$ cat config.mk
export PLATFORM = ihp-sg13g2
export DESIGN_NAME = madd_pipe
export DESIGN_NICKNAME = d
export VERILOG_FILES = /design/src/rtl/madd_pipe.sv
export SDC_FILE = /design/constraint.sdc
export NUM_CORES = 2
export LEC_CHECK = 0
export BUFFER_PORTS_ARGS = -buffer_cell sg13g2_buf_2
export CORE_UTILIZATION = 45
export CTS_CLUSTER_SIZE = 4
export DETAILED_ROUTE_END_ITERATION = 7
export PLACE_DENSITY = 0.59
export SLEW_MARGIN = 20
export SYNTH_ARGS = -nofsm -noshare
export SYNTH_HDL_FRONTEND = slang
export SYNTH_SLANG_ARGS = --single-unit
$ cat constraint.sdc
create_clock -name CLK -period 12 [get_ports CLK]
set_input_delay 0.6 -clock CLK [delete_from_list [all_inputs] [get_ports CLK]]
set_output_delay 0.6 -clock CLK [all_outputs]
set_load 0.1 [all_outputs]
$ cat src/rtl/madd_pipe.sv
// Two-stage multiply-add pipeline with valid/ready handshake on both sides.
// Stage 1 holds the product and extended addend; stage 2 holds the result and updates the accumulator.
module madd_pipe #(
   parameter int WIDTH = 32
) (
   input  logic             CLK,
   input  logic             RST,
   input  logic [WIDTH-1:0] A,
   input  logic [WIDTH-1:0] B,
   input  logic [WIDTH-1:0] C,
   input  logic [1:0]       OP,
   input  logic             SGN,
   input  logic             IN_VALID,
   output logic             IN_READY,
   output logic [WIDTH-1:0] Z,
   output logic [WIDTH-1:0] ZH,
   output logic             OUT_VALID,
   input  logic             OUT_READY
);

   localparam int W2 = 2 * WIDTH;

   typedef enum logic [1:0] {
      OP_MADD   = 2'b00,
      OP_MSUB   = 2'b01,
      OP_MAC    = 2'b10,
      OP_CLRMAC = 2'b11
   } op_e;

   logic          v1_q, v1_d;
   logic [W2-1:0] p1_q, p1_d;
   logic [W2-1:0] cx1_q, cx1_d;
   op_e           op1_q, op1_d;

   logic          v2_q, v2_d;
   logic [W2-1:0] r2_q, r2_d;
   logic [W2-1:0] acc_q, acc_d;

   logic          adv1, adv2;
   logic [W2-1:0] ax, bx, cx, p_in, r_s2;

   assign adv2      = ~v2_q | OUT_READY;
   assign adv1      = ~v1_q | adv2;
   // Reset gating keeps beats offered during reset from looking accepted.
   assign IN_READY  = adv1 & ~RST;
   assign Z         = r2_q[WIDTH-1:0];
   assign ZH        = r2_q[W2-1:WIDTH];
   assign OUT_VALID = v2_q;

   always_comb begin
      ax   = SGN ? {{WIDTH{A[WIDTH-1]}}, A} : {{WIDTH{1'b0}}, A};
      bx   = SGN ? {{WIDTH{B[WIDTH-1]}}, B} : {{WIDTH{1'b0}}, B};
      cx   = SGN ? {{WIDTH{C[WIDTH-1]}}, C} : {{WIDTH{1'b0}}, C};
      p_in = ax * bx;
   end

   always_comb begin
      r_s2 = p1_q;
      case (op1_q)
         OP_MADD:   r_s2 = p1_q + cx1_q;
         OP_MSUB:   r_s2 = cx1_q - p1_q;
         OP_MAC:    r_s2 = p1_q + acc_q;
         OP_CLRMAC: r_s2 = p1_q;
         default:   r_s2 = p1_q;
      endcase
   end

   always_comb begin
      v1_d  = v1_q;
      p1_d  = p1_q;
      cx1_d = cx1_q;
      op1_d = op1_q;
      if (adv1) begin
         v1_d = IN_VALID;
         if (IN_VALID) begin
            p1_d  = p_in;
            cx1_d = cx;
            op1_d = op_e'(OP);
         end
      end
   end

   // ACC moves only when a MAC/CLRMAC beat actually lands in stage 2.
   always_comb begin
      v2_d  = v2_q;
      r2_d  = r2_q;
      acc_d = acc_q;
      if (adv2) begin
         v2_d = v1_q;
         if (v1_q) begin
            r2_d = r_s2;
            if (op1_q == OP_MAC || op1_q == OP_CLRMAC) acc_d = r_s2;
         end
      end
   end

   always_ff @(posedge CLK) begin
      if (RST) begin
         v1_q  <= 1'b0;
         p1_q  <= '0;
         cx1_q <= '0;
         op1_q <= OP_MADD;
         v2_q  <= 1'b0;
         r2_q  <= '0;
         acc_q <= '0;
      end else begin
         v1_q  <= v1_d;
         p1_q  <= p1_d;
         cx1_q <= cx1_d;
         op1_q <= op1_d;
         v2_q  <= v2_d;
         r2_q  <= r2_d;
         acc_q <= acc_d;
      end
   end

endmodule
### Word-level counts from Yosys, hierarchy flattened

Index checks and enable logic that the tools add are counted.

* bits in registers: 260
* output and inout port bits: 66

* multiply operators: 1
* mux-type cells: 4
* bitwise logic cells: 6
* reductions and logical operators: 5
* add/sub/neg operators: 3
* equal/unequal tests: 3

Operators with widths (count)
* $pmux 64 s4: 1
* $mux 64: 3
* $add 64x64->64: 2
* $mul 64x64->64: 1
* $sub 64x64->64: 1
* $eq 2x2->1 const B: 2
* $reduce_and 2->1: 2
* $not 1->1: 3
* $reduce_and 3->1: 1
* $eq 2x1->1 const B: 1
* $logic_not 2->1: 1
* $or 1x1->1: 2
* $and 1x1->1: 1
* $logic_or 1x1->1: 1

### Longest topological paths before layout

* depth after elaboration: 4
* gate-level depth with buffers: 57
* depth with buffers taken out: 40

### Worst setup path after synthesis

Ideal clock, no wire load.

* path kind: in2reg
* from: input port A[15]
* to: register p1_q[61]
* slack: 5556 ps
* arrival: 6320 ps
* path buffers: 14
* stages: 54
* library setup time: 125 ps
* cells stage by stage: buf_4 > nand2_1 > xnor2_1 > xnor2_1 > buf_2 > xnor2_1 > xnor2_1 > buf_1 > a21o_1 > buf_1 > nand3_1 > buf_4 > a21o_1 > buf_2 > xnor2_1 > mux2_1 > a221oi_1 > buf_1 > [18 not listed] > and2_1 > buf_4 > o21ai_1 > a21oi_2 > o21ai_1 > a21oi_2 > o21ai_1 > a22oi_1 > o21ai_1 > a21o_2 > buf_4 > nand3_1 > a21oi_2 > a21oi_2 > o21ai_1 > and3_1 > o21ai_1 > a21oi_2

* longest elaborated chain between the ends: 2

Ends and longest elaborated chain
* start, declared: line 8 `input logic [WIDTH-1:0] A,`
* $mux 64: line 51 `ax = SGN ? {{WIDTH{A[WIDTH-1]}}, A} : {{WIDTH{1'b0}}, A};`
* $mul 64x64->64: line 54 `p_in = ax * bx;`
* end signal, assigned: line 108 `p1_q <= p1_d;`
* end, declared: line 31 `logic [W2-1:0] p1_q, p1_d;`

No other way between the ends.
A chain may end at the register's enable or synchronous reset.

### Worst setup path after layout

* from: input port A[6]
* to: register p1_q[61]

Same word-level chain as after synthesis.

==> results.cfg <==
[outcome]
status = complete, but fails checks
violations = fanout limit

[cells_and_area]
n_antenna_cell = 0
drive_gt1_frac = 0.0197
final_nets = 14586
area_growth_pct = -3.53

[timing]
worst_pin_slew_ns = 0.820
finClkSkew_ns = 0.0175
hold_viol_final = 0
slew_headroom = 0.673
finalCritPeriodShare = 0.701
slew_viol_final = 0
setup_viol = 0
tns_ns = 0
max_freq_ghz = 0.119
drv_fanout = 1
rsz0062_at_grt = false
fin_crit_ns = 8.42

[cts]
cts_tree = built
clkTransAtPathRegs_ns = 0.02
cts.sinks = 229
cts_setup_buffers = 0
clock_tree.buffer_depth = 3
cts_root_buf = buf_16
clk_latency_ns = 0.32
holdBufCountCts = 0
cts_made_buffers = 75
cts_resized = 0
htreeDepth = 4

[worst_hold_path]
holdPathStages = 2
hold_path_class = flop to flop

[routing]
drtIter0Drc = 5994
vias_per_cell = 6.50
wl_mm = 412
routedWlPerCell_um = 28.4
drtPass1Iterations = 7
route.detailed.drc = 0
wl_metal2_mm = 188
vias = 94130
route.metal3.wl_mm = 203
antenna_left = 0
wl_metal4_mm = 19.8

[yosys]
netlist_instances = 15017
synth.distinct_cells = 41
avgSynthCellArea_um2 = 10.8
syn-cell-area_mm2 = 0.162
yosysSeqAreaShare = 0.0694
synth_ff_type = dfrbpq_1
ys_warn_count = 1
synth_seq_cells = 229

[critical_path]
cp.required_ns = 12.19
slowest_delay_ns = 0.54
criticalPathCategory = input port to flop
critPathSlowestCell = o21ai_1
crit_fanout = 8
rr_worst_depth = 41
path_common_cell = o21ai_1
startpoint_type = input port
end_kind = flop
arrival_ns = 8.61

[floorplanning]
coreArea_mm2 = 0.357
core.rowCount = 158
dieWidth_um = 634
die_h_um = 634
fp.dieArea_mm2 = 0.402
io_pins = 169
initial_utilization = 0.452
taps = 0

[global_route]
grt_usage = 0.126
grt_pass1_wl_mm = 612
grt_antenna_before_repair = 5
grt_pass1_vias = 89264
grt-ovfl-total = 0
grt_max_degree = 17

[placement]
place_congestion = 0.540
io_buffers = 168
dp_hpwl_mm = 359

[job]
drv_cap = 0
-- per-layer routing --
metal	part of all wire	track usage
Metal5	0.0030	0.000926
Metal3	0.49	0.230
Metal2	0.46	0.274
Metal4	0.048	0.00383
-- cells in the mapped netlist (2+ instances only) --
| cell | count | area (um^2) |
|---|---|---|
| dfrbpq_1 | 229 | 11200 |
| a221oi_1 | 165 | 2400 |
| nor2b_1 | 193 | 1750 |
| buf_2 | 284 | 2580 |
| nand2_2 | 6 | 65.3 |
| o21ai_1 | 1410 | 12800 |
| mux2_1 | 105 | 1910 |
| buf_16 | 19 | 862 |
| and4_1 | 61 | 885 |
| xnor2_1 | 2205 | 32000 |
| or4_1 | 14 | 203 |
| a21oi_1 | 1186 | 10800 |
| a21o_1 | 385 | 4890 |
| buf_8 | 159 | 3750 |
| a21oi_2 | 11 | 160 |
| nand3_1 | 299 | 2710 |
| nand4_1 | 335 | 3650 |
| inv_2 | 2 | 14.5 |
| xor2_1 | 704 | 10200 |
| nand2b_1 | 294 | 2670 |
| a22oi_1 | 404 | 4380 |
| nand3b_1 | 53 | 673 |
| nor2_2 | 5 | 54.4 |
| a21o_2 | 3 | 43.5 |
| nor3_1 | 240 | 2180 |
| nor3_2 | 2 | 32.7 |
| nor2_1 | 1068 | 7750 |
| and3_1 | 115 | 1460 |
| or3_1 | 96 | 1220 |
| or2_1 | 288 | 2610 |
| buf_4 | 196 | 2840 |
| nand2_1 | 2364 | 17200 |
| nor4_1 | 71 | 773 |
| and2_1 | 333 | 3020 |
| nor4_2 | 5 | 109 |
| buf_1 | 1340 | 9730 |
| inv_1 | 364 | 1980 |
-- registers in the layout, indices dropped and copies added, names as in the netlist --
signal,count
v1_q,1
p1_q,64
cx1_q,33
r2_q,64
OUT_VALID,1
op1_q,2
acc_q,64
-- layout make-up --
cell class / count / area (um^2)
fill: 23591 / 202000
multi-input combinational: 12422 / 129000
sequential: 229 / 11200
timing repair buffer: 1160 / 8720
clock buffer: 81 / 3670
inverter: 366 / 2000
tie: 229 / 1660
clock inverter: 2 / 12.7
-- kinds of logic after synthesis --
logic type	Yosys count	synth area share
muxes	105	0.0118
and+or+nand+nor	5844	0.303
xor gates and xnor gates	2909	0.261
buffers and inverters	2365	0.135
other	1	0.0000449
DFF	229	0.0694
AOI/OAI and AO/OA	3564	0.219
-- cell usage in the layout (no fill, tap or decap), types with 81 or more instances in the layout --
cell type / Yosys / layout
a21o_1: 385 / 385
a21oi_1: 1186 / 1186
a221oi_1: 165 / 165
a22oi_1: 404 / 404
and2_1: 333 / 333
and3_1: 115 / 115
buf_1: 1340 / 992
buf_16: 19 / 81
buf_2: 284 / 168
dfrbpq_1: 229 / 229
inv_1: 364 / 365
mux2_1: 105 / 105
nand2_1: 2364 / 2364
nand2b_1: 294 / 294
nand3_1: 299 / 299
nand4_1: 335 / 335
nor2_1: 1068 / 1068
nor2b_1: 193 / 193
nor3_1: 240 / 240
o21ai_1: 1410 / 1410
or2_1: 288 / 288
or3_1: 96 / 96
tiehi: 1 / 229
xnor2_1: 2205 / 2205
xor2_1: 704 / 704
-- worst paths after layout --
kind / from / endpoint / slack [ns]
setup / recovery: A[6] / p1_q[61]$_SDFFE_PP0P_ / 3.58
setup reg to reg: op1_q[1]$_SDFFE_PP0P_ / r2_q[61]$_SDFFE_PP0P_ / 4.90
hold reg to reg: r2_q[62]$_SDFFE_PP0P_ / r2_q[62]$_SDFFE_PP0P_ / 0.29
hold / removal: r2_q[62]$_SDFFE_PP0P_ / r2_q[62]$_SDFFE_PP0P_ / 0.29
-- critical path: cells and delay by family --
family	cells	cell delay, ns
AO/OA/AOI/OAI	21	3.70
XOR/XNOR	9	1.75
AND/OR/NAND/NOR	9	1.40
buffers and inverters	4	0.87
multiplexers	1	0.24
-- through the flow --
step           cells  cell area [um^2]   util  setup WS, ns  hold slack, ns
6_report       14489            156000  0.436          3.58           0.291
5_1_grt        14489            156000  0.436          2.90           0.306
3_5_place_dp   14406            152000  0.426          3.42           0.286
2_1_floorplan  15245            163000      -          5.56           0.277
4_1_cts        14489            156000  0.436          3.79           0.293
3_3_place_gp   14406            152000  0.426          3.53           0.285
Power is not shown: default switching activity piles up to over one toggle a cycle in this logic, so the estimate is an artifact.
